This design was run with modified .lib files in place of the original ASAP7 PDK's. Gate delays, capacitances and power were changed (see the excerpt below), so these are not the results of the original ASAP7. The PDK's .lef, .gds and wire RC files are unchanged.

<file path="src/rtl/idp_pkg.sv">
// Shared constants and types for the IDP link transmit scheduler.
// Word width follows `IBLEN11 when the encoder headers define it.
`ifndef IBLEN11
`define IBLEN11 14
`endif

package idp_pkg;

  localparam int unsigned IDP_DW       = `IBLEN11;
  localparam int unsigned IDP_CODE_MAX = 10000;

  typedef enum logic [0:0] {
    RUN  = 1'b0,
    SYNC = 1'b1
  } sched_state_t;

  typedef logic [IDP_DW-1:0] idp_word_t;

endpackage

</file>
<file path="src/rtl/idp_link_tx_sched_if.sv">
// Requester handshake and encoder-side bus of the IDP link transmit scheduler.
// slave = scheduler view, master = requester/encoder-side view.
interface idp_link_tx_sched_if import idp_pkg::*; #(
  parameter int unsigned NREQ = 4,
  parameter int unsigned DW   = IDP_DW
) ();

  localparam int unsigned SW = $clog2(NREQ);

  logic [NREQ-1:0]    req_valid;
  logic [NREQ*DW-1:0] req_data;
  logic [NREQ-1:0]    req_ready;
  logic               link_stall;
  logic [DW-1:0]      enc_data;
  logic               enc_load;
  logic [SW-1:0]      enc_src;
  logic               enc_sync;
  logic               err_range;
  logic [SW-1:0]      err_src;

  modport master (
    output req_valid, req_data, link_stall,
    input  req_ready, enc_data, enc_load, enc_src, enc_sync, err_range, err_src
  );

  modport slave (
    input  req_valid, req_data, link_stall,
    output req_ready, enc_data, enc_load, enc_src, enc_sync, err_range, err_src
  );

endinterface

</file>
<file path="src/rtl/idp_rr_arb.sv">
// Combinational round-robin picker: first set request at or after ptr, wrapping
// from NREQ-1 to 0. Produces one-hot grant, its index and an any-request flag.
module idp_rr_arb #(
  parameter int unsigned NREQ = 4,
  parameter int unsigned PW   = $clog2(NREQ)
) (
  input  logic [NREQ-1:0] req,
  input  logic [PW-1:0]   ptr,
  output logic [NREQ-1:0] gnt,
  output logic [PW-1:0]   idx,
  output logic            any
);

  int unsigned k;

  always_comb begin
    k   = 0;
    idx = '0;
    any = 1'b0;
    for (int unsigned i = 0; i < NREQ; i++) begin
      k = (32'(ptr) + i) % NREQ;
      if (!any && req[k]) begin
        any = 1'b1;
        idx = PW'(k);
      end
    end
  end

  always_comb begin
    gnt = '0;
    if (any) gnt[idx] = 1'b1;
  end

endmodule

</file>
<file path="src/rtl/idp_link_tx_sched.sv">
// Round-robin scheduler feeding one IDP_encoder_11 from NREQ requesters, with range
// check and optional periodic sync word insertion (enabled by `IDP_SYNC_INSERT_EN).
module idp_link_tx_sched import idp_pkg::*; #(
  parameter int unsigned NREQ        = 4,
  parameter int unsigned DW          = IDP_DW,
  parameter int unsigned CODE_MAX    = IDP_CODE_MAX,
  parameter int unsigned SYNC_PERIOD = 64,
  parameter int unsigned SYNC_WORD   = 0
) (
  input  logic              clock,
  input  logic              rst_n,
  idp_link_tx_sched_if.slave bus
);

  localparam int unsigned SW = $clog2(NREQ);
  localparam logic [DW:0] CodeLimit = (DW+1)'(CODE_MAX);

  if (NREQ < 2 || NREQ > 8) begin : g_bad_nreq
    $error("NREQ must be in 2..8");
  end
  if (SYNC_PERIOD == 0 || SYNC_WORD >= CODE_MAX) begin : g_bad_sync
    $error("SYNC_PERIOD must be nonzero and SYNC_WORD below CODE_MAX");
  end

  logic [SW-1:0]   ptr_q, ptr_d;
  logic [NREQ-1:0] arb_req, gnt;
  logic [SW-1:0]   gnt_idx;
  logic            gnt_any;
  logic            run, can_grant, hs, word_ok, fwd, sync_emit;
  logic [DW-1:0]   word;

  logic [DW-1:0]   enc_data_q, enc_data_d;
  logic            enc_load_q, enc_load_d;
  logic [SW-1:0]   enc_src_q, enc_src_d;
  logic            err_range_q, err_range_d;
  logic [SW-1:0]   err_src_q, err_src_d;

  // Held in reset, nothing may be granted even though the pointer reads 0.
  assign can_grant = rst_n & ~bus.link_stall & run;
  assign arb_req   = can_grant ? bus.req_valid : '0;

  idp_rr_arb #(
    .NREQ(NREQ),
    .PW  (SW)
  ) u_arb (
    .req(arb_req),
    .ptr(ptr_q),
    .gnt(gnt),
    .idx(gnt_idx),
    .any(gnt_any)
  );

  assign bus.req_ready = gnt;
  assign hs            = gnt_any;
  assign word          = bus.req_data[gnt_idx*DW +: DW];
  assign word_ok       = {1'b0, word} < CodeLimit;
  assign fwd           = hs & word_ok;

  always_comb begin
    ptr_d = ptr_q;
    if (hs) ptr_d = (gnt_idx == SW'(NREQ - 1)) ? '0 : gnt_idx + SW'(1);
  end

`ifdef IDP_SYNC_INSERT_EN
  localparam int unsigned CW = $clog2(SYNC_PERIOD + 1);
  localparam logic [0:0] StRun  = RUN;
  localparam logic [0:0] StSync = SYNC;

  logic [0:0]    state_q, state_d;
  logic [CW-1:0] cnt_q, cnt_d;
  logic          enc_sync_q, enc_sync_d;

  // Only forwarded data beats advance the counter; dropped words do not.
  always_comb begin
    state_d   = state_q;
    cnt_d     = cnt_q;
    sync_emit = 1'b0;
    case (state_q)
      StRun: begin
        if (fwd) begin
          cnt_d = cnt_q + CW'(1);
          if (cnt_d == CW'(SYNC_PERIOD)) state_d = StSync;
        end
      end
      StSync: begin
        if (!bus.link_stall) begin
          sync_emit = 1'b1;
          cnt_d     = '0;
          state_d   = StRun;
        end
      end
      default: state_d = StRun;
    endcase
  end

  assign run = (state_q == StRun);

  always_ff @(posedge clock or negedge rst_n) begin
    if (!rst_n) begin
      state_q    <= StRun;
      cnt_q      <= '0;
      enc_sync_q <= 1'b0;
    end else begin
      state_q    <= state_d;
      cnt_q      <= cnt_d;
      enc_sync_q <= enc_sync_d;
    end
  end

  always_comb begin
    enc_sync_d = enc_sync_q;
    if (fwd)       enc_sync_d = 1'b0;
    if (sync_emit) enc_sync_d = 1'b1;
  end

  assign bus.enc_sync = enc_sync_q;
`else
  assign run          = 1'b1;
  assign sync_emit    = 1'b0;
  assign bus.enc_sync = 1'b0;
`endif

  // Data and source hold when nothing is loaded so the TSVs do not toggle.
  always_comb begin
    enc_data_d  = enc_data_q;
    enc_load_d  = 1'b0;
    enc_src_d   = enc_src_q;
    err_range_d = 1'b0;
    err_src_d   = err_src_q;
    if (fwd) begin
      enc_data_d = word;
      enc_load_d = 1'b1;
      enc_src_d  = gnt_idx;
    end
    if (hs && !word_ok) begin
      err_range_d = 1'b1;
      err_src_d   = gnt_idx;
    end
    if (sync_emit) begin
      enc_data_d = DW'(SYNC_WORD);
      enc_load_d = 1'b1;
    end
  end

  always_ff @(posedge clock or negedge rst_n) begin
    if (!rst_n) begin
      ptr_q       <= '0;
      enc_data_q  <= '0;
      enc_load_q  <= 1'b0;
      enc_src_q   <= '0;
      err_range_q <= 1'b0;
      err_src_q   <= '0;
    end else begin
      ptr_q       <= ptr_d;
      enc_data_q  <= enc_data_d;
      enc_load_q  <= enc_load_d;
      enc_src_q   <= enc_src_d;
      err_range_q <= err_range_d;
      err_src_q   <= err_src_d;
    end
  end

  assign bus.enc_data  = enc_data_q;
  assign bus.enc_load  = enc_load_q;
  assign bus.enc_src   = enc_src_q;
  assign bus.err_range = err_range_q;
  assign bus.err_src   = err_src_q;

endmodule

</file>
<file path="src/flat_wrapper.sv">
// flat-port wrapper written by rule: the top's interface ports become plain ports
module idp_link_tx_sched_flat import idp_pkg::*;
#(
  parameter int unsigned NREQ        = 4,
  parameter int unsigned DW          = IDP_DW,
  parameter int unsigned CODE_MAX    = IDP_CODE_MAX,
  parameter int unsigned SYNC_PERIOD = 64,
  parameter int unsigned SYNC_WORD   = 0
)
  (clock, rst_n, bus_req_valid, bus_req_data, bus_link_stall, bus_req_ready, bus_enc_data, bus_enc_load, bus_enc_src, bus_enc_sync, bus_err_range, bus_err_src);
  idp_link_tx_sched_if #(.NREQ(NREQ), .DW(DW)) bus_i ();
  input  logic clock;
  input  logic rst_n;
  input wire logic [$bits(bus_i.req_valid)-1:0] bus_req_valid;
  input wire logic [$bits(bus_i.req_data)-1:0] bus_req_data;
  input wire logic [$bits(bus_i.link_stall)-1:0] bus_link_stall;
  output wire logic [$bits(bus_i.req_ready)-1:0] bus_req_ready;
  output wire logic [$bits(bus_i.enc_data)-1:0] bus_enc_data;
  output wire logic [$bits(bus_i.enc_load)-1:0] bus_enc_load;
  output wire logic [$bits(bus_i.enc_src)-1:0] bus_enc_src;
  output wire logic [$bits(bus_i.enc_sync)-1:0] bus_enc_sync;
  output wire logic [$bits(bus_i.err_range)-1:0] bus_err_range;
  output wire logic [$bits(bus_i.err_src)-1:0] bus_err_src;
  assign bus_i.req_valid = bus_req_valid;
  assign bus_i.req_data = bus_req_data;
  assign bus_i.link_stall = bus_link_stall;
  assign bus_req_ready = bus_i.req_ready;
  assign bus_enc_data = bus_i.enc_data;
  assign bus_enc_load = bus_i.enc_load;
  assign bus_enc_src = bus_i.enc_src;
  assign bus_enc_sync = bus_i.enc_sync;
  assign bus_err_range = bus_i.err_range;
  assign bus_err_src = bus_i.err_src;
  idp_link_tx_sched #(.NREQ(NREQ), .DW(DW), .CODE_MAX(CODE_MAX), .SYNC_PERIOD(SYNC_PERIOD), .SYNC_WORD(SYNC_WORD)) u_core (.clock(clock), .rst_n(rst_n), .bus(bus_i));
endmodule
</file>
<file path="config.mk">
export PLATFORM = asap7
export DESIGN_NAME = idp_link_tx_sched_flat
export DESIGN_NICKNAME = d
export VERILOG_FILES = /design/src/rtl/idp_pkg.sv /design/src/rtl/idp_link_tx_sched_if.sv /design/src/rtl/idp_rr_arb.sv /design/src/rtl/idp_link_tx_sched.sv /design/src/flat_wrapper.sv
export SDC_FILE = /design/constraint.sdc
export NUM_CORES = 1
export LEC_CHECK = 0
export BC_NLDM_LIB_FILES = /design/modified/asap7sc7p5t_AO_RVT_FF_nldm_211120.lib /design/modified/asap7sc7p5t_INVBUF_RVT_FF_nldm_220122.lib /design/modified/asap7sc7p5t_OA_RVT_FF_nldm_211120.lib /design/modified/asap7sc7p5t_SIMPLE_RVT_FF_nldm_211120.lib /design/modified/asap7sc7p5t_SEQ_RVT_FF_nldm_220123.lib
export BUFFER_PORTS_ARGS = -buffer_cell BUFx2_ASAP7_75t_R
export CAP_MARGIN = 10
export CORE_MARGIN = 2.5
export CORE_UTILIZATION = 55
export CORNER = BC
export CTS_CLUSTER_DIAMETER = 40
export DETAILED_ROUTE_END_ITERATION = 12
export GPL_TIMING_DRIVEN = 1
export PLACE_DENSITY = 0.92
export REMOVE_ABC_BUFFERS = 1
export SLEW_MARGIN = 20
export SYNTH_ARGS = -nofsm -noshare
export SYNTH_HDL_FRONTEND = slang
export SYNTH_HIERARCHICAL = 1
export SYNTH_MINIMUM_KEEP_SIZE = 0
export SYNTH_SLANG_ARGS = --single-unit
export TNS_END_PERCENT = 5
</file>
<file path="constraint.sdc">
# times in ps, capacitances in fF
create_clock -name clock -period 360 [get_ports clock]
set_input_delay 72 -clock clock [delete_from_list [all_inputs] [get_ports clock]]
set_output_delay 72 -clock clock [all_outputs]
set_load 3 [all_outputs]
</file>
<file path="asap7_excerpts/config.mk">
# From asap7/config.mk (excerpt)
# A value set with ?= is a default, which the design's own settings replace.
export DONT_USE_CELLS          = *x1p*_ASAP7* *xp*_ASAP7*
export DONT_USE_CELLS          += SDF* ICG*
export MIN_ROUTING_LAYER       ?= M2
export MIN_CLK_ROUTING_LAYER   ?= M4
export MAX_ROUTING_LAYER       ?= M7
</file>
<file path="asap7_excerpts/tech.lef">
# From asap7/lef/asap7_tech_1x_201209.lef (excerpt)
LAYER M1
  TYPE ROUTING ;
  DIRECTION VERTICAL ;
  PITCH 0.036 ;
  WIDTH 0.018 ;
END M1
LAYER M2
  TYPE ROUTING ;
  DIRECTION HORIZONTAL ;
  WIDTH 0.018 ;
  PITCH 0.045 0.036 ;
END M2
LAYER M3
  TYPE ROUTING ;
  DIRECTION VERTICAL ;
  PITCH 0.036 ;
  WIDTH 0.018 ;
END M3
LAYER M4
  TYPE ROUTING ;
  DIRECTION HORIZONTAL ;
  PITCH 0.048 ;
  WIDTH 0.024 ;
END M4
LAYER M5
  TYPE ROUTING ;
  DIRECTION VERTICAL ;
  PITCH 0.048 ;
  WIDTH 0.024 ;
END M5
LAYER M6
  TYPE ROUTING ;
  DIRECTION HORIZONTAL ;
  PITCH 0.064 ;
  WIDTH 0.032 ;
END M6
LAYER M7
  TYPE ROUTING ;
  DIRECTION VERTICAL ;
  PITCH 0.064 ;
  WIDTH 0.032 ;
  TYPE ROUTING ;
  DIRECTION VERTICAL ;
END M7
# From asap7/lef/asap7sc7p5t_28_R_1x_220121a.lef (excerpt)
SITE asap7sc7p5t
  CLASS CORE ;
  SIZE 0.054 BY 0.270 ;
END asap7sc7p5t
</file>
<file path="asap7_excerpts/setRC.tcl">
# From asap7/setRC.tcl (excerpt)
# Resistance in kohm and capacitance in fF, per um of wire. Final timing uses extracted values instead.
set_layer_rc -layer M2 -resistance 4.62311E-02 -capacitance 1.84542E-01
set_layer_rc -layer M3 -resistance 3.63251E-02 -capacitance 1.53955E-01
set_layer_rc -layer M4 -resistance 2.03083E-02 -capacitance 1.89434E-01
set_layer_rc -layer M5 -resistance 1.93005E-02 -capacitance 1.71593E-01
set_layer_rc -layer M6 -resistance 1.18619E-02 -capacitance 1.76146E-01
set_layer_rc -layer M7 -resistance 1.25311E-02 -capacitance 1.47030E-01
set_wire_rc -signal -resistance 3.23151E-02 -capacitance 1.73323E-01
set_wire_rc -clock -resistance 5.13971E-02 -capacitance 1.44549E-01
</file>
<file path="asap7_excerpts/modified/cells.lib">
/* modified .lib: these are not the original PDK's values */
/* An excerpt, not the whole library; the values are the modified ones that the flow read. It holds,
   for a selection of cell families, the type with the most instances after synthesis of the first
   run. It also covers part of the worst setup path after layout of the first run. Delay tables are
   given for some arcs of that path, cut to the rows and columns near its slews and loads. The other
   tables are samples, cut to their first index points. Units and nominal conditions, the same in
   each file, are given once. Other cells, attributes and tables are omitted. */
/* /design/modified/asap7sc7p5t_AO_RVT_FF_nldm_211120.lib (modified) */
library (asap7sc7p5t_AO_RVT_FF_nldm_211120) {
  delay_model : table_lookup;
  capacitive_load_unit (1,ff);
  leakage_power_unit : "1pW";
  time_unit : "1ps";
  voltage_unit : "1V";
  input_threshold_pct_fall : 50;
  input_threshold_pct_rise : 50;
  nom_voltage : 0.77;
  output_threshold_pct_fall : 50;
  output_threshold_pct_rise : 50;
  slew_lower_threshold_pct_fall : 10;
  slew_lower_threshold_pct_rise : 10;
  slew_upper_threshold_pct_fall : 90;
  slew_upper_threshold_pct_rise : 90;
  lu_table_template (delay_template_7x7_x1) {
    variable_1 : input_net_transition;
    variable_2 : total_output_net_capacitance;
  }
  cell (AO21x1_ASAP7_75t_R) {
    area : 0.08748;
    leakage_power () {
      value : 175.512;
    }
    pin (Y) {
      direction : output;
      function : "(A1 * A2) + (B)";
      max_capacitance : 46.08;
    }
    pin (A1) {
      direction : input;
      capacitance : 0.582808;
      rise_capacitance : 0.582808;
      fall_capacitance : 0.574901;
    }
    pin (A2) {
      direction : input;
      capacitance : 0.596123;
      rise_capacitance : 0.596123;
      fall_capacitance : 0.595961;
    }
    pin (B) {
      direction : input;
      capacitance : 0.596395;
      rise_capacitance : 0.589209;
      fall_capacitance : 0.596395;
    }
  }
  cell (AO21x2_ASAP7_75t_R) {
    area : 0.10206;
    pin (Y) {
      direction : output;
      function : "(A1 * A2) + (B)";
      max_capacitance : 92.16;
      timing () {
        related_pin : "A2";
        timing_sense : positive_unate;
        timing_type : combinational;
        cell_rise (delay_template_7x7_x1) {
          index_1 ("20, 40, 80");
          index_2 ("1.44, 2.88");
          values ( \
            "10.7396, 12.1509", \
            "12.8472, 14.2811", \
            "15.5538, 17.0258" \
          );
        }
      }
    }
    pin (A1) {
      direction : input;
      capacitance : 0.582457;
      rise_capacitance : 0.582457;
      fall_capacitance : 0.576133;
    }
    pin (A2) {
      direction : input;
      capacitance : 0.597425;
      rise_capacitance : 0.597353;
      fall_capacitance : 0.597425;
    }
    pin (B) {
      direction : input;
      capacitance : 0.597662;
      rise_capacitance : 0.590899;
      fall_capacitance : 0.597662;
    }
  }
}
/* /design/modified/asap7sc7p5t_INVBUF_RVT_FF_nldm_220122.lib (modified) */
library (asap7sc7p5t_INVBUF_RVT_FF_nldm_211120) {
  lu_table_template (delay_template_7x7_x1) {
    variable_1 : input_net_transition;
    variable_2 : total_output_net_capacitance;
  }
  power_lut_template (power_template_7x7_x1) {
    variable_1 : input_transition_time;
    variable_2 : total_output_net_capacitance;
  }
  cell (BUFx2_ASAP7_75t_R) {
    area : 0.0729;
    leakage_power () {
      value : 162.65;
    }
    pin (Y) {
      direction : output;
      function : "A";
      max_capacitance : 92.16;
      timing () {
        related_pin : "A";
        timing_sense : positive_unate;
        timing_type : combinational;
        cell_rise (delay_template_7x7_x1) {
          index_1 ("5, 10");
          index_2 ("11.52, 23.04");
          values ( \
            "22.1457, 34.6547", \
            "23.4062, 35.9117" \
          );
        }
      }
    }
    pin (A) {
      direction : input;
      capacitance : 0.461634;
      rise_capacitance : 0.461634;
      fall_capacitance : 0.461365;
    }
  }
  cell (INVx1_ASAP7_75t_R) {
    area : 0.04374;
    leakage_power () {
      value : 50.2289;
    }
    pin (Y) {
      direction : output;
      function : "!A";
      max_capacitance : 46.08;
      internal_power () {
        related_pin : "A";
        rise_power (power_template_7x7_x1) {
          index_1 ("5, 10");
          index_2 ("0.72, 1.44");
          values ( \
            "0.167042, 0.172038", \
            "0.160833, 0.163839" \
          );
        }
      }
    }
    pin (A) {
      direction : input;
      capacitance : 0.60167;
      rise_capacitance : 0.601637;
      fall_capacitance : 0.60167;
    }
  }
  cell (INVx2_ASAP7_75t_R) {
    area : 0.05832;
    pin (Y) {
      direction : output;
      function : "!A";
      max_capacitance : 92.16;
      timing () {
        related_pin : "A";
        timing_sense : negative_unate;
        timing_type : combinational;
        cell_fall (delay_template_7x7_x1) {
          index_1 ("40, 80");
          index_2 ("2.88, 5.76, 11.52, 23.04");
          values ( \
            "7.95551, 11.5771, 17.0002, 25.7375", \
            "10.048, 14.8614, 22.2743, 33.2855" \
          );
        }
      }
    }
    pin (A) {
      direction : input;
      capacitance : 1.162;
      rise_capacitance : 1.16115;
      fall_capacitance : 1.162;
    }
  }
}
/* /design/modified/asap7sc7p5t_OA_RVT_FF_nldm_211120.lib (modified) */
library (asap7sc7p5t_OA_RVT_FF_nldm_211120) {
  lu_table_template (delay_template_7x7_x1) {
    variable_1 : input_net_transition;
    variable_2 : total_output_net_capacitance;
  }
  power_lut_template (power_template_7x7_x1) {
    variable_1 : input_transition_time;
    variable_2 : total_output_net_capacitance;
  }
  cell (OA211x2_ASAP7_75t_R) {
    area : 0.11664;
    leakage_power () {
      value : 112.067;
    }
    pin (Y) {
      direction : output;
      function : "(A1 * B * C) + (A2 * B * C)";
      max_capacitance : 92.16;
      internal_power () {
        related_pin : "C";
        when : "(!A1 * A2 * B)";
        rise_power (power_template_7x7_x1) {
          index_1 ("5, 10, 20");
          index_2 ("1.44, 2.88, 5.76");
          values ( \
            "0.321688, 0.330098, 0.343042", \
            "0.318705, 0.32683, 0.339885", \
            "0.315003, 0.321867, 0.32587" \
          );
        }
      }
    }
    pin (A1) {
      direction : input;
      capacitance : 0.405875;
      rise_capacitance : 0.402479;
      fall_capacitance : 0.405875;
    }
    pin (A2) {
      direction : input;
      capacitance : 0.427814;
      rise_capacitance : 0.42755;
      fall_capacitance : 0.427814;
    }
    pin (B) {
      direction : input;
      capacitance : 0.327763;
      rise_capacitance : 0.327763;
      fall_capacitance : 0.322718;
    }
    pin (C) {
      direction : input;
      capacitance : 0.335446;
      rise_capacitance : 0.335446;
      fall_capacitance : 0.329356;
    }
  }
  cell (OAI21x1_ASAP7_75t_R) {
    area : 0.11664;
    pin (Y) {
      direction : output;
      function : "(!A1 * !A2) + (!B)";
      max_capacitance : 46.08;
      timing () {
        related_pin : "A2";
        timing_sense : negative_unate;
        timing_type : combinational;
        cell_rise (delay_template_7x7_x1) {
          index_1 ("20, 40");
          index_2 ("5.76, 11.52, 23.04, 46.08");
          values ( \
            "11.8518, 19.017, 33.3359, 61.9193", \
            "14.1091, 21.2946, 35.6313, 64.2909" \
          );
        }
      }
    }
    pin (A1) {
      direction : input;
      capacitance : 0.929407;
      rise_capacitance : 0.929407;
      fall_capacitance : 0.91869;
    }
    pin (A2) {
      direction : input;
      capacitance : 0.80919;
      rise_capacitance : 0.808207;
      fall_capacitance : 0.80919;
    }
    pin (B) {
      direction : input;
      capacitance : 1.03417;
      rise_capacitance : 1.0337;
      fall_capacitance : 1.03417;
    }
  }
}
/* /design/modified/asap7sc7p5t_SIMPLE_RVT_FF_nldm_211120.lib (modified) */
library (asap7sc7p5t_SIMPLE_RVT_FF_nldm_250407) {
  lu_table_template (delay_template_7x7) {
    variable_1 : input_net_transition;
    variable_2 : total_output_net_capacitance;
  }
  cell (AND2x2_ASAP7_75t_R) {
    area : 0.08748;
    cell_leakage_power : 146.223;
    leakage_power () {
      value : 146.223;
    }
    pin (Y) {
      direction : output;
      function : "(A * B)";
      max_capacitance : 92.16;
    }
    pin (A) {
      direction : input;
      capacitance : 0.429801;
      rise_capacitance : 0.429801;
      fall_capacitance : 0.421219;
    }
    pin (B) {
      direction : input;
      capacitance : 0.438528;
      rise_capacitance : 0.437866;
      fall_capacitance : 0.438528;
    }
  }
  cell (AND3x1_ASAP7_75t_R) {
    area : 0.08748;
    pin (Y) {
      direction : output;
      function : "(A * B * C)";
      max_capacitance : 46.08;
      timing () {
        related_pin : "A";
        timing_sense : positive_unate;
        timing_type : combinational;
        cell_rise (delay_template_7x7) {
          index_1 ("40, 80, 160");
          index_2 ("1.44, 2.88");
          values ( \
            "13.2044, 15.5361", \
            "15.6838, 17.9909", \
            "19.2196, 21.5726" \
          );
        }
      }
    }
    pin (A) {
      direction : input;
      capacitance : 0.496525;
      rise_capacitance : 0.495841;
      fall_capacitance : 0.496525;
    }
    pin (B) {
      direction : input;
      capacitance : 0.46546;
      rise_capacitance : 0.46546;
      fall_capacitance : 0.45697;
    }
    pin (C) {
      direction : input;
      capacitance : 0.490517;
      rise_capacitance : 0.490517;
      fall_capacitance : 0.481443;
    }
  }
  cell (NAND2x1_ASAP7_75t_R) {
    area : 0.08748;
    cell_leakage_power : 98.5808;
    leakage_power () {
      value : 98.5808;
    }
    pin (Y) {
      direction : output;
      function : "(!A) + (!B)";
      max_capacitance : 46.08;
      timing () {
        related_pin : "A";
        timing_sense : negative_unate;
        timing_type : combinational;
        cell_rise (delay_template_7x7) {
          index_1 ("5, 10, 20");
          index_2 ("0.72, 1.44, 2.88");
          values ( \
            "5.66111, 7.12276, 9.96399", \
            "6.85761, 8.32799, 11.1886", \
            "8.97484, 10.7244, 13.6977" \
          );
        }
      }
    }
    pin (A) {
      direction : input;
      capacitance : 0.906343;
      rise_capacitance : 0.906343;
      fall_capacitance : 0.87806;
    }
    pin (B) {
      direction : input;
      capacitance : 0.907662;
      rise_capacitance : 0.90631;
      fall_capacitance : 0.907662;
    }
  }
  cell (NOR2x1_ASAP7_75t_R) {
    area : 0.08748;
    cell_leakage_power : 60.5522;
    leakage_power () {
      value : 60.5522;
    }
    pin (Y) {
      direction : output;
      function : "(!A * !B)";
      max_capacitance : 46.08;
      timing () {
        related_pin : "A";
        timing_sense : negative_unate;
        timing_type : combinational;
        cell_rise (delay_template_7x7) {
          index_1 ("5, 10");
          index_2 ("0.72, 1.44");
          values ( \
            "3.36357, 4.30004", \
            "3.96774, 4.9341" \
          );
        }
      }
    }
    pin (A) {
      direction : input;
      capacitance : 0.947813;
      rise_capacitance : 0.915893;
      fall_capacitance : 0.947813;
    }
    pin (B) {
      direction : input;
      capacitance : 0.960645;
      rise_capacitance : 0.960645;
      fall_capacitance : 0.95894;
    }
  }
  cell (OR2x2_ASAP7_75t_R) {
    area : 0.08748;
    cell_leakage_power : 149.519;
    leakage_power () {
      value : 149.519;
    }
    pin (Y) {
      direction : output;
      function : "(A) + (B)";
      max_capacitance : 92.16;
      timing () {
        related_pin : "B";
        timing_sense : positive_unate;
        timing_type : combinational;
        cell_fall (delay_template_7x7) {
          index_1 ("5, 10, 20, 40");
          index_2 ("2.88, 5.76, 11.52");
          values ( \
            "14.3777, 17.5361, 23.0925", \
            "15.5288, 18.6855, 24.2434", \
            "17.8508, 21.0147, 26.5838", \
            "21.4696, 24.6916, 30.3394" \
          );
        }
      }
    }
    pin (A) {
      direction : input;
      capacitance : 0.453554;
      rise_capacitance : 0.443594;
      fall_capacitance : 0.453554;
    }
    pin (B) {
      direction : input;
      capacitance : 0.451913;
      rise_capacitance : 0.451913;
      fall_capacitance : 0.451462;
    }
  }
  cell (TIEHIx1_ASAP7_75t_R) {
    area : 0.04374;
    cell_leakage_power : 0.942682;
    leakage_power () {
      value : 0.942682;
    }
    pin (H) {
      direction : output;
      function : "1";
    }
  }
  cell (XNOR2x2_ASAP7_75t_R) {
    area : 0.16038;
    cell_leakage_power : 205.305;
    leakage_power () {
      value : 205.305;
    }
    pin (Y) {
      direction : output;
      function : "(A * B) + (!A * !B)";
      max_capacitance : 92.16;
      timing () {
        related_pin : "A";
        timing_sense : non_unate;
        timing_type : combinational;
        cell_rise (delay_template_7x7) {
          index_1 ("5, 10, 20");
          index_2 ("1.44, 2.88, 5.76");
          values ( \
            "11.8191, 13.1115, 15.4319", \
            "12.4777, 13.7732, 16.0912", \
            "13.6304, 14.9242, 17.2482" \
          );
        }
      }
    }
    pin (A) {
      direction : input;
      capacitance : 0.790035;
      rise_capacitance : 0.785356;
      fall_capacitance : 0.790035;
    }
    pin (B) {
      direction : input;
      capacitance : 0.740468;
      rise_capacitance : 0.740468;
      fall_capacitance : 0.670298;
    }
  }
}
/* /design/modified/asap7sc7p5t_SEQ_RVT_FF_nldm_220123.lib (modified) */
library (asap7sc7p5t_SEQ_RVT_FF_nldm_220123) {
  lu_table_template (delay_template_7x7) {
    variable_1 : input_net_transition;
    variable_2 : total_output_net_capacitance;
  }
  power_lut_template (passive_power_template_7x1) {
    variable_1 : input_transition_time;
  }
  cell (DFFASRHQNx1_ASAP7_75t_R) {
    area : 0.37908;
    leakage_power () {
      value : 207.831;
    }
    pin (QN) {
      direction : output;
      function : "IQN";
      max_capacitance : 46.08;
      timing () {
        related_pin : "CLK";
        timing_sense : non_unate;
        timing_type : rising_edge;
        cell_rise (delay_template_7x7) {
          index_1 ("5, 10, 20");
          index_2 ("0.72, 1.44");
          values ( \
            "32.5106, 35.6187", \
            "33.8439, 36.9609", \
            "36.2268, 39.3441" \
          );
        }
      }
    }
    pin (CLK) {
      direction : input;
      capacitance : 0.4629;
      rise_capacitance : 0.4629;
      fall_capacitance : 0.462721;
      internal_power () {
        when : "(!D * !RESETN * !SETN * !QN)";
        rise_power (passive_power_template_7x1) {
          index_1 ("5, 10");
          values ( \
            "0.4683, 0.461524" \
          );
        }
      }
    }
    pin (D) {
      direction : input;
      capacitance : 0.573555;
      rise_capacitance : 0.573555;
      fall_capacitance : 0.57087;
    }
    pin (RESETN) {
      direction : input;
      capacitance : 0.738676;
      rise_capacitance : 0.738676;
      fall_capacitance : 0.736279;
    }
    pin (SETN) {
      direction : input;
      capacitance : 1.0713;
      rise_capacitance : 1.06914;
      fall_capacitance : 1.0713;
    }
    ff (IQN,IQNN) {
      clear : "!SETN";
      clocked_on : "CLK";
      next_state : "!D";
      preset : "!RESETN";
    }
  }
}
</file>
Results with the modified .lib:
# Use of the excerpt's cells after synthesis of the first run
# synth_cell_usage
cell,n,total_area_um2
INVx1,44,1.925
OA211x2,28,3.266
DFFASRHQNx1,22,8.340
NAND2x1,22,1.925
AO21x1,18,1.575
AND2x2,17,1.487
BUFx2,11,0.802
OAI21x1,8,0.933
OR2x2,7,0.612
AND3x1,6,0.525
NOR2x1,5,0.437
INVx2,3,0.175
AO21x2,2,0.204
XNOR2x2,1,0.160
TIEHIx1,1,0.044
other types (15),54,7.684
total,249,30.093

# Slew, load and delay along the final worst setup path of the first run
# Loads are pin plus wire capacitance. Wire resistance can move a delay away from a plain table lookup.
# layout_path_start
kind,in2reg
input_arrival_ps,72.0
# layout_arcs
cell,pins,edges,input_wire_delay_ps,input_slew_ps,fanout,load_fF,cell_delay_ps
BUFx2,A->Y,rise->rise,0.0,0.2,26,21.28,28.5
AND3x1,A->Y,rise->rise,5.6,61.1,4,2.61,16.3
INVx1,A->Y,rise->fall,0.2,10.8,6,5.48,10.7
AO21x1,B->Y,fall->fall,0.4,19.4,1,0.50,9.7
AO32x1,B1->Y,fall->fall,0.0,3.5,1,1.24,12.2
AOI21x1,B->Y,fall->rise,0.1,6.3,17,13.76,22.2
INVx2,A->Y,rise->fall,0.7,49.5,16,11.04,15.1
OA211x2,C->Y,fall->fall,3.0,28.5,2,1.81,17.4
OR4x1,C->Y,fall->fall,0.2,6.1,4,2.78,24.8
OR2x2,B->Y,fall->fall,0.3,16.1,14,8.15,21.8
OAI21x1,A2->Y,fall->rise,0.8,20.4,13,11.71,18.3
AO21x2,A2->Y,rise->rise,2.4,39.8,1,0.62,12.0
# layout_capture
t_arrival_ps,294.7
required_ps,376.3
path_slack_ps,81.6

Results with the modified .lib:
==> flow_results.org, run 1 <==
** Critical path
- Among cell families on the critical path, the largest total delay comes from compound AO/OA/AOI/OAI gates.
- The worst register-to-register path ends at u_core/bus.enc_data[11]$_DFFE_PN0P_.
- In this design, the stage delay of the slowest critical-path cell is 29 ps.
- For the worst setup path, the data required time is 376 ps.
- Origin of the critical flop-to-flop path :: u_core/ptr_q[0]$_DFFE_PN0P_
- The worst setup path is launched from an input port.
- Measured in cells, the most critical reg-to-reg path has a length of 12.
- CP bufs+invs :: 3
- Of all nets on the critical path, the largest fanout is 26.
- The critical path goes through BUFx2 > AND3x1 > INVx1 > AO21x1 > AO32x1 > AOI21x1 > INVx2 > OA211x2 > OR4x1 > OR2x2 > OAI21x1 > AO21x2.
- Tracing the worst setup path back leads to its startpoint at rst_n.
- Slowest cell on crit path :: BUFx2
- At the worst endpoint, the arrival time is 295 ps.
- Across all register-to-register paths, the minimum setup slack is 126 ps.
- Stages on the worst setup path :: 12
- STA classifies the critical path endpoint as a flop.
- The most critical setup path has its endpoint at u_core/bus.enc_data[11]$_DFFE_PN0P_.
- The worst setup path is of the input port to flop kind.

** Yosys
- Summing every instance area after synthesis gives 30.09 sq um.
- By area the synthesized netlist is led by DFFASRHQNx1 (28%), OA211x2 (11%), AO211x2 (8.5%), INVx1 (6.4%), NAND2x1 (6.4%).
- After synthesis the netlist holds a flip-flop and latch count of 22.
- YS warnings :: 34
- Of all cell types, the one taking the most synthesized area is DFFASRHQNx1.
- Avg Synthesized Cell Area :: 0.1209 sq um
- The top cell type by area accounts for 27.71% of the synthesized area.
- Gate count of the mapped netlist :: 249
- Synthesis instantiated 30 different standard cells from the library.
- The share of the Yosys chip area taken by registers is 27.71%.

** Clocking
- TritonCTS built the clock tree.
- The later pin in the worst-skew pair is clocked with a latency of 27 ps.
- Maximum number of buffers from clock root to sink :: 2
- For this design, the CTS-stage hold fixing added 0 buffers.
- The tree built by TritonCTS fans out to 22 sinks.
- Clock buffers created by TritonCTS :: 3
- After clock tree synthesis, the clock-pin slew on the worst setup and hold paths is 20 ps.
- Root Driver :: BUFx2
- Post-CTS repair timing setup buffer count :: 0
- CTS built an H-tree with a depth of 1.
- After clock tree synthesis, the repair step resized 0 gates.

** STA
- Final count of hold timing violations :: 0
- Setup Skew :: 1.466 ps
- Setup repair after global routing left no endpoint under its margin.
- Based on the critical path, the design can be clocked at up to 3591 MHz.
- Setup violations remaining at the end of the flow were counted as 0.
- After layout, the worst path uses 77.35% of the clock period.
- For the pin with the worst max-slew slack, the measured transition is 62.70 ps.
- The number of max-slew violations in the final report was 0.
- The worst pin sits at a relative slew slack of 80.40%.
- Adding up every negative setup slack in the final design gives 0 ps.
- The worst path in the final design needs a cycle of 278.4 ps, including I/O delays and setup.

** Drt
- Summed over all nets, wire length on M4 after detailed routing comes to 124 um.
- Average detailed-routed wire length per instance :: 1.934 um
- The first detailed-routing pass took 4 iterations.
- Via count normalized by instance count :: 6.344
- The count of nets left with antenna violations once routing finished came out at 0.
- Wire length on M3 :: 345 um
- After detailed routing, the number of remaining DRC violations is 0.
- After detailed routing, the wire length on M2 is 210 um.
- The routed design has 760 um of wire.
- Vias :: 2,493
- DR iter-0 viols :: 67

** Power
- Per report_power, the clock group accounts for 7.4% of the total.
- Sequential cells burn 38.8% of the power.
- IR analysis of the VDD net gives a maximum drop of 3.616 mV.
- Net switching is 31.90% of the power.
- Ratio of total power to cell area :: 13,290 mW/mm^2
- Reported net switching power :: 158.4 uW
- The share of total power dissipated in combinational logic is 53.8%.
- The analysis attributes to cell leakage a power of 29.93 nW.
- Internal power comes to 338.1 uW.

** Cells and area
- The finished layout holds 393 standard cells, fillers aside.
- In the final layout, the share of cells above drive strength 1 is 50.73%.
- Post-layout nets :: 406
- Count of inserted antenna diode cells :: 0
- The area growth from synthesis to layout is 24.18%.
- Most common cell after layout, fill and taps aside :: BUFx2
- Most used cells in the layout excluding fill and tap cells :: BUFx2 (89), INVx1 (44), OA211x2 (28)

** Global routing
- The number of global-route vias before repair was 2,353.
- Sum of overflow across all layers after global routing :: 0
- Combined global-route utilization of all metal layers :: 5.839%
- The first global-routing pass estimated 1151 um of wire.
- Entering global routing, the biggest net connects 27 pins.

** Placed design
- Weighted congestion reported at the end of routability-driven placement :: 0.5441
- In this run the tool buffered the top-level ports with 86 buffer cells.
- Placed instance count :: 390
- Detail Placement HPWL :: 660.5 um

** Floorplan
- DIE AREA :: 153.7 sq um
- The die is 12.40 um wide.
- Count of standard-cell rows :: 26
- Placeable core area :: 51.55 sq um
- Die extent in y :: 12.40 um
- Initial Utilization :: 58.37%
- Number of ports placed on the die boundary :: 88

** Min path
- Worst hold path type :: flop to flop

** Status
- Run status :: finished clean

** Job
- The tool flagged a number of max-cap violations equal to 0.
==> how the worst min path moves through the flow <==
stage / startpoint / slack, ps / depth (start not counted) / end
after floorplan: u_core/bus.enc_data[0]$_DFFE_PN0P_ / 30 / 1 / u_core/bus.enc_data[0]$_DFFE_PN0P_
after global placement: u_core/bus.enc_data[0]$_DFFE_PN0P_ / 30 / 1 / u_core/bus.enc_data[0]$_DFFE_PN0P_
after detailed placement: u_core/bus.enc_data[1]$_DFFE_PN0P_ / 31 / 1 / u_core/bus.enc_data[1]$_DFFE_PN0P_
after CTS: u_core/bus.enc_data[0]$_DFFE_PN0P_ / 31 / 1 / u_core/bus.enc_data[0]$_DFFE_PN0P_
after global routing: u_core/bus.enc_data[0]$_DFFE_PN0P_ / 32 / 1 / u_core/bus.enc_data[0]$_DFFE_PN0P_
final: u_core/bus.enc_data[0]$_DFFE_PN0P_ / 31 / 1 / u_core/bus.enc_data[0]$_DFFE_PN0P_
==> cell type report <==
cell class,instances,area [sq um]
clock buffer,3,0.2187
fill,264,14.19
inverter,48,2.187
multi-input combinational,157,17.48
sequential,22,8.340
tap,52,1.516
tie,23,1.006
timing repair buffer,88,6.619
==> layer usage <==
metal / track usage (%) / up-vias / part of all wire (%)
M1: - / 999 / -
M2: 10.09 / 1243 / 28
M3: 11.57 / 201 / 45
M4: 3.955 / 50 / 16
M5: 3.128 / 0 / 10
M6: 0 / 0 / 0
M7: 0 / - / 0
==> logic make-up (layout without fill, tap and decap cells) <==
family | after synthesis | in the layout | share of synthesized area [%]
AOI/OAI and AO/OA | 93 | 93 | 39.10
xor gates and xnor gates | 1 | 1 | 0.5329
buffers and inverters | 68 | 139 | 13.91
DFF | 22 | 22 | 27.71
other | 2 | 23 | 0.2907
and+or+nand+nor | 63 | 63 | 18.46
==> synthesized netlist by cell type <==
cell / number
INVx1: 44
OA211x2: 28
DFFASRHQNx1: 22
NAND2x1: 22
AO21x1: 18
AND2x2: 17
AO211x2: 11
BUFx2: 11
AOI21x1: 9
OA21x2: 9
OAI21x1: 8
BUFx6f: 7
OR2x2: 7
AND3x1: 6
NOR2x1: 5
INVx2: 3
OR3x1: 3
OR4x1: 3
AO21x2: 2
AOI211x1: 2
BUFx3: 2
OA222x2: 2
AO221x1: 1
AO22x2: 1
AO32x1: 1
AOI22x1: 1
INVx4: 1
TIEHIx1: 1
TIELOx1: 1
XNOR2x2: 1
==> power groups by stage <==
stage / clock network, mW / logic, mW / registers [mW]
after CTS: 0.0365 / 0.270 / 0.193
after floorplan: 0 / 0.199 / 0.195
after global routing: 0.0394 / 0.280 / 0.194
after detailed placement: 0 / 0.269 / 0.196
after global placement: 0 / 0.265 / 0.196
final: 0.0369 / 0.267 / 0.193
==> through the flow <==
stage	area, sq um	worst slack (ps)	hold WS [ps]	power, mW	utilization (%)
5_1_grt	37.37	73.12	31.91	0.5131	72.48
4_1_cts	37.37	84.56	30.80	0.4991	72.48
6_report	37.37	81.55	30.70	0.4966	72.48
3_5_place_dp	37.15	55.91	30.71	0.4659	72.06
2_1_floorplan	29.01	89.68	29.55	0.3934	-
3_3_place_gp	36.89	50.03	30.41	0.4614	71.55
==> sequential cells by signal (all words and copies together), names as in the netlist <==
signal / cells
u_core/bus.enc_data: 14
u_core/bus.enc_load: 1
u_core/bus.enc_src: 2
u_core/bus.err_range: 1
u_core/bus.err_src: 2
u_core/ptr_q: 2
Power figures use the tool's default switching activity.
==> run 2, diff against run 1 <==
--- a/config.mk
+++ b/config.mk
@@ -9,12 +9,12 @@
 export BUFFER_PORTS_ARGS = -buffer_cell BUFx2_ASAP7_75t_R
 export CAP_MARGIN = 10
 export CORE_MARGIN = 2.5
-export CORE_UTILIZATION = 55
+export CORE_UTILIZATION = 46
 export CORNER = BC
 export CTS_CLUSTER_DIAMETER = 40
 export DETAILED_ROUTE_END_ITERATION = 12
 export GPL_TIMING_DRIVEN = 1
-export PLACE_DENSITY = 0.92
+export PLACE_DENSITY = 0.83
 export REMOVE_ABC_BUFFERS = 1
 export SLEW_MARGIN = 20
 export SYNTH_ARGS = -nofsm -noshare
==> constraint.sdc (replaced) <==
# times in ps, capacitances in fF
create_clock -name clock -period 230 [get_ports clock]
set_input_delay 46 -clock clock [delete_from_list [all_inputs] [get_ports clock]]
set_output_delay 46 -clock clock [all_outputs]
set_load 3 [all_outputs]
Results with the modified .lib:
==> run 2 against run 1 <==
Combinational power grew 61%; critical path type is now flop to flop; global-route usage shrank 0.26 points; clock power grew 92%; worst setup slack lost 62 ps; sequential power grew 56%.
==> flow_results.org, run 2 (same netlist as run 1, synthesis figures left out) <==
** Drt
- For this block, the initial DRC count from the detailed router was 70.
- The count of nets left with antenna violations once routing finished came out at 0.
- Via count normalized by instance count :: 6.117
- Dividing the detail-routed wire length by the instance count gives 1.932 um.
- The final layout contains routed wiring with a total length of 796 um.
- In the routed design, unresolved DRC markers number 0.
- Vias :: 2,520
- The first TritonRoute pass finished after 2 iterations.

** Power
- Ratio of total power to cell area :: 20,730 mW/mm^2
- The analysis attributes to cell leakage a power of 31.96 nW.
- Worst vdd ir :: 4.220 mV

** Clocking
- TritonCTS built the clock tree.
- Number of hold-repair buffers added at the cts stage :: 0
- Maximum number of buffers from clock root to sink :: 2
- Once the clock tree was built, the resizer swapped 0 gates to a different size.
- Clock latency on the worst-skew pair :: 28 ps
- After clock tree synthesis, the clock-pin slew on the worst setup and hold paths is 22 ps.
- Clock buffers created by TritonCTS :: 3
- Post-CTS repair timing setup buffer count :: 0
- Number of levels the H-tree was split into :: 1
- Root Driver :: BUFx2
- CTS saw 22 sinks.

** Critical path
- The worst setup path is launched from a flop.
- In this run the worst path has a maximum fanout of 21.
- The worst setup path is of the flop to flop kind.
- At the worst endpoint, the arrival time is 227 ps.
- Data on the critical path is required at its endpoint by 247 ps.
- Slowest cell on crit path :: DFFASRHQNx1
- Tracing the worst setup path back leads to its startpoint at u_core/ptr_q[1]$_DFFE_PN0P_.
- In this run the critical register-to-register path is launched from u_core/ptr_q[1]$_DFFE_PN0P_.
- On the worst path, the slowest cell contributes a delay of 36 ps.
- The critical path goes through INVx1 > INVx2 > AO21x1 > OA211x2 > AOI21x1 > BUFx6f > INVx2 > AO211x2 > AOI22x1 > BUFx3 > OA21x2 > OAI21x1 > BUFx3 > AOI21x1.
- Nature of the critical path endpoint :: flop

** Global routing
- Global routing used 5.577% of the available tracks across all layers.
- Pin count of the biggest net entering global routing :: 22
- The number of global-route vias before repair came to 2,470.
- Sum of overflow across all layers after global routing :: 0
- Global-route wire length before repair :: 1232 um

** Cells and area
- In the final layout, the share of cells above drive strength 1 is 52.54%.
- The library cell used most frequently in the layout, excluding fill and tap cells, is BUFx2.
- Flip-flop count of the largest register after layout :: 14
- Summing all flip-flop and latch instances after layout gives 8.340 sq um.
- The net count of the finished layout is 418.
- The area growth from synthesis to layout is 28.63%.
- In the layout the commonest cells are BUFx2 (89), INVx1 (44), OA211x2 (28).
- After filler insertion, the fill cell instance count of the layout stands at 368.
- 0 antenna diodes ended up in the layout.
- Footprint of the multi-input gates :: 17.48 sq um

** STA
- Setup violations remaining at the end of the flow were counted as 0.
- Worst Hold Slack :: 22.13 ps
- The worst pin sits at a relative slew slack of 85.45%.
- The worst path needs 210.1 ps of the cycle, external delays included.
- After layout, the worst path uses 91.33% of the clock period.
- Setup repair after global routing left no endpoint under its margin.
- The final-report hold violation count is 0.
- Maximum achievable frequency :: 4761 MHz
- The clock arrives with 1.743 ps of skew.
- Pin slew with the least headroom to its limit :: 46.56 ps
- For the final routed database, the setup TNS stands at 0 ps.
- Total count of max-transition violations in the final report :: 0

** Floorplan
- Initial Utilization :: 47.77%
- Die extent in y :: 13.09 um
- Number of ports placed on the die boundary :: 88
- DIE AREA :: 171.3 sq um
- Die Span X :: 13.09 um
- The core region is 63.00 sq um.
- Count of standard-cell rows :: 29

** Placed design
- Port buffering added 86 buffers.
- Summed over all nets, the half-perimeter wirelength after detailed placement is 691.3 um.
- Weighted congestion reported at the end of routability-driven placement :: 0.5447

** Status
- Run status :: finished clean

** Min path
- The path class of the tightest hold or removal check is input port to async pin.

** Job
- Number of max-capacitance violations reported :: 0
-- run 2: power breakdown --
group          switching, mW  internal, mW  leakage, nW  total (mW)
clock network         0.0419        0.0288        0.407      0.0708
registers             0.0199         0.282         2.80       0.302
logic                  0.192         0.238         28.8       0.430
total                  0.254         0.549         32.0       0.803
-- run 2: critical path, delay by kind of cell, from the launching register on --
kind / cells / cell delay [ps]
AO/OA/AOI/OAI: 8 / 75
buffers and inverters: 6 / 79
flip-flops: 1 / 36
-- run 2: final cells by class --
| class | instances | area share, % |
|---|---|---|
| tie cells | 23 | 2.599 |
| clock buffers | 4 | 0.8663 |
| flip-flops and latches | 22 | 21.54 |
| multi-input cells | 157 | 45.16 |
| inverters | 48 | 5.650 |
| repair buffers | 100 | 19.81 |
| well taps | 58 | 4.369 |
-- run 2: per-stage QoR --
stage | util, % | power (mW) | worst slack, ps | std cells | cell area [sq um]
after floorplan | - | 0.6157 | -14.32 | 250 | 29.01
after global placement | 60.91 | 0.7379 | 2.914 | 408 | 38.37
after detailed placement | 60.91 | 0.7426 | 1.413 | 408 | 38.37
after CTS | 61.44 | 0.8077 | 23.01 | 412 | 38.71
after global routing | 61.44 | 0.8317 | 13.35 | 412 | 38.71
final | 61.44 | 0.8026 | 19.94 | 412 | 38.71
-- run 2: final timing paths --
check	slack, ps	cells after the start	end
min reg2reg	32	1	u_core/bus.enc_data[2]$_DFFE_PN0P_
max	20	14	u_core/bus.enc_data[3]$_DFFE_PN0P_
min in group clock	32	1	u_core/bus.enc_data[2]$_DFFE_PN0P_
max in group asynchronous	189	2	u_core/bus.enc_data[0]$_DFFE_PN0P_
max reg2reg	20	14	u_core/bus.enc_data[3]$_DFFE_PN0P_
min	22	2	u_core/bus.err_src[0]$_DFFE_PN0P_
-- run 2: metal layers --
layer | wire (um) | track usage, % | vias up
M6 | 0 | 0 | 0
M4 | 106 | 2.997 | 72
M5 | 85 | 2.767 | 0
M7 | 0 | 0 | -
M3 | 375 | 11.64 | 178
M2 | 229 | 9.807 | 1246
M1 | - | - | 1024
